[src/rtl/alu_execute_unit.sv]
// Execute stage of a single-cycle MIPS-style datapath.
// Contains the operand-B mux, the ALU-control decode, a 32-bit ALU and a registered trace copy of the flags.
module alu_execute_unit #(
  parameter int WIDTH = 32
) (
  input  logic             clk,
  input  logic             Reset,
  input  logic [5:0]       Funct,
  input  logic [3:0]       AluOp,
  input  logic             AluSrc,
  input  logic [WIDTH-1:0] Read_Data1,
  input  logic [WIDTH-1:0] Read_Data2,
  input  logic [WIDTH-1:0] Extention_out,
  output logic [3:0]       AluAddress,
  output logic [WIDTH-1:0] Operand_B,
  output logic [WIDTH-1:0] Result,
  output logic             Zero,
  output logic             Overflow,
  output logic [WIDTH-1:0] Result_q,
  output logic             Zero_q,
  output logic             Overflow_q
);

  localparam int SHW = $clog2(WIDTH);

  localparam logic [3:0] ALU_AND  = 4'b0000;
  localparam logic [3:0] ALU_OR   = 4'b0001;
  localparam logic [3:0] ALU_ADD  = 4'b0010;
  localparam logic [3:0] ALU_XOR  = 4'b0011;
  localparam logic [3:0] ALU_SUB  = 4'b0110;
  localparam logic [3:0] ALU_SLT  = 4'b0111;
  localparam logic [3:0] ALU_SLTU = 4'b1000;
  localparam logic [3:0] ALU_SLL  = 4'b1001;
  localparam logic [3:0] ALU_SRL  = 4'b1010;
  localparam logic [3:0] ALU_SRA  = 4'b1011;
  localparam logic [3:0] ALU_NOR  = 4'b1100;
  localparam logic [3:0] ALU_LUI  = 4'b1101;

  logic [WIDTH-1:0] a_s;
  logic [SHW-1:0]   shamt_s;
  logic [WIDTH-1:0] result_d;
  logic             zero_d;
  logic             overflow_d;

  assign a_s       = Read_Data1;
  assign shamt_s   = Read_Data1[SHW-1:0];
  assign Operand_B = AluSrc ? Extention_out : Read_Data2;

  // ALU-control decode: AluOp class, with R-type resolved through Funct
  always_comb begin
    AluAddress = ALU_ADD;
    case (AluOp)
      4'b0000: AluAddress = ALU_ADD;
      4'b0001: AluAddress = ALU_SUB;
      4'b0010: begin
        case (Funct)
          6'b100000, 6'b100001: AluAddress = ALU_ADD;
          6'b100010, 6'b100011: AluAddress = ALU_SUB;
          6'b100100: AluAddress = ALU_AND;
          6'b100101: AluAddress = ALU_OR;
          6'b100110: AluAddress = ALU_XOR;
          6'b100111: AluAddress = ALU_NOR;
          6'b101010: AluAddress = ALU_SLT;
          6'b101011: AluAddress = ALU_SLTU;
          6'b000100: AluAddress = ALU_SLL;
          6'b000110: AluAddress = ALU_SRL;
          6'b000111: AluAddress = ALU_SRA;
          default:   AluAddress = ALU_ADD;
        endcase
      end
      4'b0011: AluAddress = ALU_AND;
      4'b0100: AluAddress = ALU_OR;
      4'b0101: AluAddress = ALU_SLT;
      4'b0110: AluAddress = ALU_XOR;
      4'b0111: AluAddress = ALU_LUI;
      default: AluAddress = ALU_ADD;
    endcase
  end

  // ALU datapath; overflow is a flag only, ADD/SUB always wrap
  always_comb begin
    result_d   = {WIDTH{1'b0}};
    overflow_d = 1'b0;
    case (AluAddress)
      ALU_AND:  result_d = a_s & Operand_B;
      ALU_OR:   result_d = a_s | Operand_B;
      ALU_ADD: begin
        result_d   = a_s + Operand_B;
        overflow_d = (a_s[WIDTH-1] == Operand_B[WIDTH-1]) && (result_d[WIDTH-1] != a_s[WIDTH-1]);
      end
      ALU_XOR:  result_d = a_s ^ Operand_B;
      ALU_SUB: begin
        result_d   = a_s - Operand_B;
        overflow_d = (a_s[WIDTH-1] != Operand_B[WIDTH-1]) && (result_d[WIDTH-1] != a_s[WIDTH-1]);
      end
      ALU_SLT:  result_d = {{(WIDTH-1){1'b0}}, ($signed(a_s) < $signed(Operand_B))};
      ALU_SLTU: result_d = {{(WIDTH-1){1'b0}}, (a_s < Operand_B)};
      ALU_SLL:  result_d = Operand_B << shamt_s;
      ALU_SRL:  result_d = Operand_B >> shamt_s;
      ALU_SRA:  result_d = $unsigned($signed(Operand_B) >>> shamt_s);
      ALU_NOR:  result_d = ~(a_s | Operand_B);
      ALU_LUI:  result_d = {Operand_B[15:0], {(WIDTH-16){1'b0}}};
      default: begin
        result_d   = {WIDTH{1'b0}};
        overflow_d = 1'b0;
      end
    endcase
  end

  assign zero_d   = (result_d == {WIDTH{1'b0}});
  assign Result   = result_d;
  assign Zero     = zero_d;
  assign Overflow = overflow_d;

  // Trace registers, one cycle behind the combinational outputs
  always_ff @(posedge clk) begin
    if (Reset) begin
      Result_q   <= {WIDTH{1'b0}};
      Zero_q     <= 1'b0;
      Overflow_q <= 1'b0;
    end else begin
      Result_q   <= result_d;
      Zero_q     <= zero_d;
      Overflow_q <= overflow_d;
    end
  end

endmodule

[config.mk]
export PLATFORM = ihp-sg13g2
export DESIGN_NAME = alu_execute_unit
export DESIGN_NICKNAME = d
export VERILOG_FILES = /design/src/rtl/alu_execute_unit.sv
export SDC_FILE = /design/constraint.sdc
export NUM_CORES = 1
export LEC_CHECK = 0
export BUFFER_PORTS_ARGS = -buffer_cell sg13g2_buf_2
export CELL_PAD_IN_SITES_DETAIL_PLACEMENT = 1
export CELL_PAD_IN_SITES_GLOBAL_PLACEMENT = 1
export CORE_UTILIZATION = 47
export CTS_CLUSTER_DIAMETER = 50
export DETAILED_ROUTE_END_ITERATION = 7
export PLACE_DENSITY_LB_ADDON = 0.1
export SYNTH_ARGS = -nofsm -noshare
export SYNTH_HDL_FRONTEND = slang
export SYNTH_SLANG_ARGS = --single-unit
[constraint.sdc]
create_clock -name clk -period 4.5 [get_ports clk]
set_input_delay 0.9 -clock clk [delete_from_list [all_inputs] [get_ports clk]]
set_output_delay 0.9 -clock clk [all_outputs]
set_load 0.02 [all_outputs]
# After elaboration in Yosys (flattened, before gate mapping)
# Memory sizes are Yosys's and may differ from the RTL's.
# Cells that the tools add are included.
# classes
add_sub_neg	2
multipliers	0
n_div	0
order_cmp	2
eq_ne	22
n_shift	3
mux	4
bitwise	4
reduce_logical	4
# op_table
operator	n
$pmux W32 S12	1
$lt A32 B32 Y1	2
$add A32 B32 Y32	1
$and A32 B32 Y32	1
$logic_not A32 Y1	1
$mux W32	1
$not A32 Y32	1
$or A32 B32 Y32	1
$shl A32 B5 Y32	1
$shr A32 B5 Y32	1
$sshr A32 B5 Y32	1
$sub A32 B32 Y32	1
$xor A32 B32 Y32	1
$pmux W4 S7	1
$eq A4 B3 Y1 const B	6
$eq A4 B4 Y1 const B	6
$eq A4 B2 Y1 const B	4
$eq A4 B1 Y1 const B	2
$logic_not A4 Y1	1
$ne A1 B1 Y1	3
$logic_and A1 B1 Y1	2
$pmux W1 S2	1
$eq A1 B1 Y1	1
# totals
regBits	34
latch_bits	0
mem_bits_rw	0
mem_bits_ro	256
input_bits	109
output_inout_bits	104
wordCells	45
memories	1
# memory_table
name	words	width	rd	rd_ports_with_merged_regs	wr	line	source
(no name shown)	64	4	1	0	0	56	case (Funct)

# Depth between registers and ports, before layout
# Gate-level depths: netlist of run 1.
# depth
depth_word	5
ltp_mapped	23

# Least setup slack after synthesis of run 1
# No wires, ideal clock.
# synth_path
kind	input-to-output
startpoint	in AluSrc
endpoint	out Zero
arrival_time_ns	3.580
required_time_ns	3.600
path_slack_ns	0.020
stages	19
n_path_buf	8
path_cell_list	buf_16 buf_16 buf_16 buf_8 buf_4 buf_4 buf_4 buf_2 mux4_1 mux2_1 nand2_1 o21ai_1 a221oi_1 nand3_1 nor4_1 and4_1 and4_1 nand4_1 nor3_1
# synth_via
elab_chain_cells	5
word_cells_on_any_way	14
cone_classes	add/sub (2); order compare (2); shift (3); mux (2); bitwise (4); reduce/logical (1)
# synth_lines
element	line	source
start, declared	10	input logic AluSrc,
$mux W32 (*)	47	assign Operand_B = AluSrc ? Extention_out : Read_Data2;
branches (longest 2 deep; another with $sub A32 B32 Y32)	-	
$pmux W32 S12 (*)	84	case (AluAddress)
named net Result[3]	16	output logic [WIDTH-1:0] Result,
$logic_not A32 Y1 (*)	110	assign zero_d = (result_d == {WIDTH{1'b0}});
end, declared	17	output logic Zero,
# Mark *: on every way through the listed nets, which the timed path passes.

# Final worst setup path of run 1
# layout_path
startpoint	in Read_Data1[0]
endpoint	out Zero
# layout_via
elab_chain_cells	4
word_cells_on_any_way	13
cone_classes	add/sub (2); order compare (2); shift (3); mux (1); bitwise (4); reduce/logical (1)
# layout_lines
element	line	source
start, declared	11	input logic [WIDTH-1:0] Read_Data1,
branches (longest 2 deep; another with $sub A32 B32 Y32)	-	
$pmux W32 S12 (*)	84	
$logic_not A32 Y1 (*)	110	
# Every way passes the cells marked *.

==> run_results.csv, run 1 <==
group,metric,value,unit
route,vias_per_cell,7.33,
power,p_total,2610,uW
placed_design,io_buffers,212,
setup_path,cp-start-kind,"primary input",
yosys,synth_top_flop_cell,"dfrbpq_1",
die,die_x,270,um
timing,fmax,219,MHz
route,dr.pass1.iters,5,
job,maxCapViolCount,0,
timing,finalMaxSlewViolations,0,
setup_path,cp.required,3600,ps
global_routing,grt_pass1_vias,20445,
power,p_int,1420,uW
clocking,root_buffer,"buf_8",
die,tap_cells,0,
clocking,htreeDepth,3,
power,switching_power,1200,uW
clocking,cts_sinks,34,
yosys,syn_avg_cell_area,11.9,um2
global_routing,antenna_found_initial,0,
power,p_leak,1.16,uW
timing,finalSetupViolCount,1,
yosys,yosysWarnings,1,
clocking,clockBufferDepth,2,
yosys,synthCells,2198,
layout,n_fill_cell,4306,
die,dieHeight,270,um
route,drt-initial-drc-count,2364,
route,vias,21651,
power,combPwrFrac,73.0,%
timing,drv_fanout,0,
global_routing,grt_pass1_wl,164000,um
clocking,cts_buffers,9,
die,initial_core_util,48.1,%
die,fp-row-count,61,
timing,rsz0062_at_grt,"true",
power,ir_drop,2.80,mV
min_path,hold_path.class,"in2reg",
power,power_density,79.2,nW/um2
power,clock_power_share,9.1,%
timing,period_minus_slack,4570,ps
setup_path,crit_fanout,8,
global_routing,grt_start_max_net_pins,9,
global_routing,grt.total_usage,19.7,%
layout,nNetsFinal,3057,
clocking,cts_tree,"built",
outcome,status,"finished, violations left",
setup_path,endpoint_kind,"output port",
yosys,synth.cell_area,26100,um2
die,die_area,73200,um2
layout,areaGrowthSynthToFinish,26.7,%
outcome,failed_checks,"setup timing",
die,io_pins,213,
placed_design,dp.cells,2870,
route,finalWirelength,115000,um
timing,relSlewSlack,76.4,%
route,drc_errors,0,
timing,worst_slew_pin_slew,593,ps
route,final_antenna_net_count,0,
timing,worst_slack,-66.2,ps
route,routedWlPerCell,38.8,um
timing,hold_viol,0,
yosys,ys_seq_elements,34,
clocking,postCtsHoldBufs,0,
yosys,synth.distinct_cells,41,
layout,final_layout_size_suffix_gt1_share,17.8,%
clocking,path_clk_slew,30,ps
placed_design,hpwl,97000,um
power,p_seq_share,17.9,%
global_routing,grt_overflow,0,
layout,antenna_cells,0,
placed_design,gp_congestion,0.648,
setup_path,setup.worst_path.class,"in2out",
power,p_sw_share,45.7,%
timing,period_share,101,%
yosys,synth_seq_area_share,6.39,%
setup_path,arrival,3670,ps
die,core-area,54200,um2
layout,finalNonFillerCells,2952,
cells in the final DEF (no fill, tap or decap), drive strengths merged, types with 50 or more instances in the layout:
cell,Yosys,routed
nor2,196,196
inv,77,83
mux2,212,212
a21oi,161,161
a22oi,57,57
nand4,50,50
o21ai,165,165
nor3,100,100
nor4,53,53
nand2,169,169
buf,342,1057
and2,72,72
mux4,67,67
nand3,86,86
a221oi,67,67
sequential cells by signal, summed over array words and instances, names as in the netlist:
signal and count:
Zero_q 1, Result_q 32, Overflow_q 1
metal layers:
| metal | vias up | wire [um] | GRT usage (%) |
|---|---|---|---|
| Metal5 | - | 703 | 0.137 |
| Metal4 | 77 | 15600 | 3.65 |
| Metal3 | 1819 | 48700 | 29.8 |
| Metal2 | 10313 | 49600 | 47.4 |
| Metal1 | 9442 | - | - |
layout make-up:
| class | instances | area, um2 | share of cell area [%] |
|---|---|---|---|
| timing repair buffer | 1048 | 9320 | 28.2 |
| clock buffer | 9 | 212 | 0.643 |
| multi-input combinational | 1744 | 21000 | 63.7 |
| tie | 34 | 247 | 0.747 |
| clock inverter | 6 | 32.7 | 0.0989 |
| inverter | 77 | 494 | 1.49 |
| sequential | 34 | 1670 | 5.04 |
Yosys cell counts (8+ instances only):
master,instances,area share [%]
nand4_1,50,2.1
inv_1,63,1.3
or2_1,26,0.91
a21oi_1,153,5.3
buf_1,199,5.5
xnor2_1,39,2.2
dfrbpq_1,34,6.4
a21o_1,40,1.9
and3_1,20,0.97
buf_4,38,2.1
or3_1,18,0.88
buf_8,13,1.2
mux4_1,67,9.8
and2_1,72,2.5
a21oi_2,8,0.45
inv_2,8,0.22
a221oi_1,67,3.7
o21ai_1,165,5.7
or4_1,26,1.4
nor3_1,96,3.3
and4_1,15,0.84
nor2b_1,45,1.6
nor4_1,46,1.9
nand2b_1,40,1.4
nand3_1,86,3.0
a22oi_1,57,2.4
buf_2,89,3.1
mux2_1,211,15
nand3b_1,14,0.68
nand2_1,168,4.7
nor2_1,192,5.3
critical path, stage by stage:
cell and delay, ps:
buf_2 110, buf_4 150, buf_8 110, buf_1 150
mux4_1 210, inv_1 90, a21oi_1 130, a21oi_1 140
mux2_1 120, a21oi_1 90, nand2_1 120, nand3_1 180
buf_4 130, nor4_1 130, buf_2 110, and4_2 190
and4_1 190, nand4_1 160, nor3_1 120, buf_2 130
path summary, 6_finish.rpt:
path	startpoint	endpoint	slack, ps	cells after the start
worst max-delay path	Read_Data1[0]	Zero	-70	20
worst min-delay path	Reset	Result_q[29]	890	2
power by group through the flow:
stage	Clock (uW)	Sequential (uW)	Combinational, uW
2_1_floorplan	0	494	1020
3_3_place_gp	0	470	1690
3_5_place_dp	0	471	1750
4_1_cts	240	468	1810
5_1_grt	253	471	2020
6_report	238	468	1910
timing repair:
| item | 4_1_cts | 5_1_grt |
|---|---|---|
| endpoints found under the setup margin | 5 | 7 |
| resized for setup | 71 | 66 |
| setup buffers | 48 | 33 |
| pin swaps | 45 | 47 |
kinds of logic after synthesis:
logic type | synth area share (%)
AND/OR/NAND/NOR | 32.6
AO/OA/AOI/OAI | 19.6
buffers and inverters | 14.3
multiplexers | 24.6
XOR/XNOR | 2.51
flip-flops | 6.39
other | 0.0279
stage by stage:
step | setup TNS [ps] | hold slack, ps | utilization, % | setup slack (ps) | instance area, um2
6_report | -66.2 | 893 | 60.9 | -66.2 | 33000
5_1_grt | -510 | 887 | 60.9 | -257 | 33000
4_1_cts | 0 | 881 | 59.9 | 3.38 | 32500
3_5_place_dp | -692 | 1080 | 58.0 | -436 | 31500
3_3_place_gp | -389 | 1070 | 58.0 | -382 | 31500
2_1_floorplan | 0 | 1060 | - | 20.3 | 26300
Power figures use the tool's default switching activity.
==> run 2: changes to the inputs <==
--- a/config.mk
+++ b/config.mk
@@ -6,12 +6,14 @@
 export NUM_CORES = 1
 export LEC_CHECK = 0
 export BUFFER_PORTS_ARGS = -buffer_cell sg13g2_buf_2
+export CAP_MARGIN = 20
 export CELL_PAD_IN_SITES_DETAIL_PLACEMENT = 1
 export CELL_PAD_IN_SITES_GLOBAL_PLACEMENT = 1
 export CORE_UTILIZATION = 47
 export CTS_CLUSTER_DIAMETER = 50
 export DETAILED_ROUTE_END_ITERATION = 7
 export PLACE_DENSITY_LB_ADDON = 0.1
+export SKIP_CTS_REPAIR_TIMING = 1
 export SYNTH_ARGS = -nofsm -noshare
 export SYNTH_HDL_FRONTEND = slang
 export SYNTH_SLANG_ARGS = --single-unit
==> run 2 against run 1 <==
  * The flow still finishes with violations (setup timing)
  * Maximum frequency barely moved
  * Sequential share of layout area barely moved
  * Critical path depth fell by 2
  * Count of clock-buffer cells in the layout did not move
  * Combinational power barely moved
==> run_results.csv, run 2 (synthesis results as in run 1) <==
group,metric,value,unit
timing,finalSetupViolCount,1,
route,vias_per_cell,7.31,
layout,largest-register,"Result_q",
clocking,cts_buffers,9,
setup_path,setup.worst_path.class,"in2out",
route,dr.pass1.iters,5,
layout,nNetsFinal,3028,
global_routing,grt_overflow,0,
outcome,failed_checks,"setup timing",
route,drt-initial-drc-count,2467,
die,dieHeight,270,um
timing,rsz0062_at_grt,"true",
setup_path,startpoint,"Read_Data1[2]",
layout,antenna_cells,0,
placed_design,io_buffers,212,
global_routing,antenna_found_initial,0,
clocking,path_clk_slew,30,ps
layout,finalNonFillerCells,2923,
timing,finalMaxSlewViolations,0,
layout,final_layout_size_suffix_gt1_share,18.4,%
clocking,cts_sinks,34,
outcome,status,"finished, violations left",
clocking,htreeDepth,3,
setup_path,arrival,3670,ps
die,fp-row-count,61,
die,core-area,54200,um2
power,p_leak,1.17,uW
route,finalWirelength,113000,um
min_path,hold_path.class,"in2reg",
timing,drv_fanout,0,
clocking,clockBufferDepth,2,
global_routing,grt_pass1_vias,20151,
placed_design,dp.cells,2870,
layout,largest_reg_flops,32,
timing,fmax,219,MHz
timing,worst_slew_pin_slew,563,ps
layout,mostFrequentLayoutCells,"606 x buf_1, 330 x buf_2, 199 x mux2_1",
timing,period_minus_slack,4570,ps
setup_path,endpoint_kind,"output port",
placed_design,gp_congestion,0.648,
die,die_area,73200,um2
timing,hold_viol,0,
setup_path,crit_path_end,"Zero",
die,die_x,270,um
route,vias,21380,
power,power_density,78.9,nW/um2
power,ir_drop,2.23,mV
global_routing,grt_pass1_wl,160000,um
die,initial_core_util,48.1,%
timing,fin_setup_tns,-69.6,ps
layout,areaGrowthSynthToFinish,25.9,%
placed_design,pre_cts_slack,-436,ps
route,drc_errors,0,
layout,largest_registers,"Result_q (32), Overflow_q (1), Zero_q (1)",
global_routing,grt_start_max_net_pins,9,
job,maxCapViolCount,0,
placed_design,hpwl,97000,um
setup_path,crit_fanout,6,
route,final_antenna_net_count,0,
setup_path,cp-start-kind,"primary input",
layout,final_common_cell,"buf_1",
timing,period_share,102,%
setup_path,cp.required,3600,ps
global_routing,grt.total_usage,19.2,%
timing,worst_slack,-69.6,ps
die,tap_cells,0,
clocking,root_buffer,"buf_8",
route,routedWlPerCell,38.8,um
die,io_pins,213,
clocking,cts_tree,"built",
timing,relSlewSlack,77.6,%
run 2: worst min-delay path by stage:
stage	startpoint	end	slack (ps)	cells after the start
after global routing	Reset	Result_q[29]	890	2
after CTS	Reset	Result_q[29]	880	2
final	Reset	Result_q[29]	890	2
after floorplan	Read_Data1[31]	Overflow_q	1060	2
after detailed placement	Reset	Result_q[30]	1080	2
after global placement	Reset	Result_q[31]	1070	2
run 2: cell type report:
| cell class | instances | area (um2) |
|---|---|---|
| clock buffers | 9 | 212 |
| clock inverters | 6 | 32.7 |
| multi-input cells | 1744 | 21100 |
| inverters | 77 | 495 |
| flip-flops and latches | 34 | 1670 |
| tie cells | 34 | 247 |
| fillers | 4298 | 21400 |
| repair buffers | 1019 | 9090 |
run 2: worst max-delay path, stage by stage:
cell     delay (ps)
buf_4           110
buf_4           120
buf_1           130
mux2_1          240
mux4_1          230
mux2_1          180
a21oi_2         110
nor3_1           70
o21ai_1         100
nand4_1         190
or4_1           260
nor4_2          160
and4_2          240
and4_1          190
nand4_1         120
buf_2           110
nor3_2           60
buf_2           120
run 2: power breakdown:
part	switching [uW]	total [uW]	internal (uW)
Combinational	1090	1880	795
Clock	87.0	238	150
Sequential	6.47	468	461
run 2: per-stage QoR:
stage               util, %  hold WS [ps]  total power, uW  area (um2)
floorplan                 -          1060             1510       26300
global placement       58.0          1070             2160       31500
detailed placement     58.0          1080             2220       31500
CTS                    58.5           881             2470       31700
global route           60.5           887             2720       32800
finish                 60.5           893             2590       32800
run 2: routing by layer:
metal	vias up	global-route usage (%)	routed length, um
Metal5	-	0.0709	890
Metal2	10113	45.8	48900
Metal4	87	3.27	15300
Metal1	9389	-	-
Metal3	1791	29.5	48200
==> run 3: changes to the inputs <==
--- a/config.mk
+++ b/config.mk
@@ -13,6 +13,7 @@
 export CTS_CLUSTER_DIAMETER = 50
 export DETAILED_ROUTE_END_ITERATION = 7
 export PLACE_DENSITY_LB_ADDON = 0.1
+export REMOVE_ABC_BUFFERS = 1
 export SKIP_CTS_REPAIR_TIMING = 1
 export SYNTH_ARGS = -nofsm -noshare
 export SYNTH_HDL_FRONTEND = slang
==> constraint.sdc (replaced) <==
create_clock -name clk -period 4.3 [get_ports clk]
set_input_delay 0.86 -clock clk [delete_from_list [all_inputs] [get_ports clk]]
set_output_delay 0.86 -clock clk [all_outputs]
set_load 0.02 [all_outputs]
==> run 3 against run 2 <==
  * The run still ends with setup timing unresolved
  * Routed wire length rose by 3.8%
  * Non-clock buffer count rose by 168
  * Final cell count rose by 5.7%
  * First-iteration DRC count rose by 8.8%
  * Critical path type unchanged
  * Combinational power rose by 6%
  * Core utilization rose by 1.4 points
  * Worst setup slack got worse by 420 ps
  * Clock power rose by 8.8%
  * Power rose by 6.1%
  * Final area rose by 2.4%
  * Flip-flop and latch count did not move
==> run_results.csv, run 3 (synthesis results as in run 1) <==
group,metric,value,unit
clocking,clockBufferDepth,2,
timing,period_share,111,%
route,finalWirelength,118000,um
die,core-area,54200,um2
die,fp-row-count,61,
setup_path,arrival,3930,ps
layout,nNetsFinal,3196,
layout,largest-register,"Result_q",
min_path,hold_path.class,"in2reg",
placed_design,gp_congestion,0.646,
timing,finalMaxSlewViolations,0,
setup_path,cp_slowest_stage_delay,240,ps
timing,drv_fanout,0,
setup_path,critPathBufInv,8,
clocking,root_buffer,"buf_8",
setup_path,crit_fanout,8,
timing,finalSetupViolCount,5,
global_routing,grt_overflow,0,
clocking,cts_buffers,9,
die,die_x,270,um
global_routing,grt_pass1_vias,20887,
route,dr.pass1.iters,5,
clocking,htreeDepth,3,
route,drt-initial-drc-count,2684,
route,wl_metal3,49400,um
layout,mostFrequentLayoutCells,"794 x buf_1, 324 x buf_2, 206 x mux2_1",
setup_path,crit_slowest_cell,"mux4_1",
power,p_leak,1.09,uW
layout,areaGrowthSynthToFinish,28.9,%
setup_path,critPathTopFamily,"simple AND/OR/NAND/NOR gates",
route,drt-metal2-wl,50800,um
placed_design,hpwl,102000,um
die,dieHeight,270,um
route,routed-wl-metal4,16300,um
global_routing,antenna_found_initial,0,
layout,final_common_cell,"buf_1",
layout,antenna_cells,0,
timing,worst_slack,-487,ps
timing,worst_slew_pin_slew,450,ps
timing,worst_hold_slack,820,ps
layout,largest_registers,"Result_q (32), Overflow_q (1), Zero_q (1)",
die,initial_core_util,48.1,%
layout,final_layout_size_suffix_gt1_share,15.4,%
die,die_area,73200,um2
layout,finalNonFillerCells,3091,
setup_path,setup.worst_path.class,"in2out",
timing,hold_viol,0,
setup_path,cp-start-kind,"primary input",
global_routing,grt_pass1_wl,165000,um
clocking,cts_sinks,34,
die,io_pins,213,
layout,largest_reg_flops,32,
job,maxCapViolCount,0,
placed_design,io_buffers,212,
placed_design,dp.cells,3043,
power,p_total,2750,uW
route,vias_per_cell,7.21,
route,final_antenna_net_count,0,
route,routedWlPerCell,38.0,um
outcome,failed_checks,"setup timing",
route,drc_errors,0,
global_routing,grt.total_usage,20.0,%
setup_path,cp.required,3440,ps
timing,rsz0062_at_grt,"true",
clocking,cts_tree,"built",
timing,fin_setup_tns,-1300,ps
die,tap_cells,0,
timing,relSlewSlack,82.1,%
power,ir_drop,2.44,mV
power,power_density,81.8,nW/um2
clocking,path_clk_slew,30,ps
setup_path,endpoint_kind,"output port",
route,vias,22291,
timing,fmax,209,MHz
outcome,status,"finished, violations left",
setup_path,path_cells,"buf_2, buf_8, buf_8, buf_1, mux2_1, mux4_1, mux2_1, a21oi_1, or4_1, buf_1, o21ai_1, a221oi_1, nand3_1, buf_4, nor2_1, and4_2, and4_1, nand4_1, buf_4, nor3_2, buf_2",
global_routing,grt_start_max_net_pins,9,
timing,period_minus_slack,4790,ps
-- run 3: cell types whose count changed in the layout (fill, tap and decap cells not counted), moves of 10 or more --
cell / delta
a21oi_1: +11
a21oi_2: -11
buf_1: +188
buf_4: -14
nor4_1: +10
nor4_2: -10
-- run 3: area by class of cell --
cell class / instances / area [um2]
fill: 4398 / 20600
clock inverter: 6 / 32.7
inverter: 77 / 488
sequential: 34 / 1670
clock buffer: 9 / 212
timing repair buffer: 1187 / 10100
multi-input combinational: 1744 / 20800
tie: 34 / 247
-- run 3: per-layer routing --
layer	part of all wire [%]	track usage, %	vias to the layer above
Metal3	42	30.6	1871
Metal4	14	3.57	93
Metal1	-	-	9714
Metal5	0.89	0.0946	-
Metal2	43	47.9	10613
-- run 3: power breakdown --
part / internal, uW / switching [uW]
registers: 483 / 6.60
logic: 842 / 1160
clock network: 158 / 101
-- run 3: through the flow --
stage | cell area [um2] | setup WS, ps | util [%]
2_1_floorplan | 23100 | -1910 | -
3_3_place_gp | 32700 | -802 | 60.3
3_5_place_dp | 32700 | -873 | 60.3
4_1_cts | 32900 | -880 | 60.7
5_1_grt | 33600 | -625 | 62.0
6_report | 33600 | -487 | 62.0
-- run 3: worst paths after layout --
path | startpoint | to | depth (start not counted) | slack [ps]
worst max-delay path | Read_Data1[2] | Zero | 21 | -490
worst min-delay path | Reset | Result_q[20] | 2 | 820
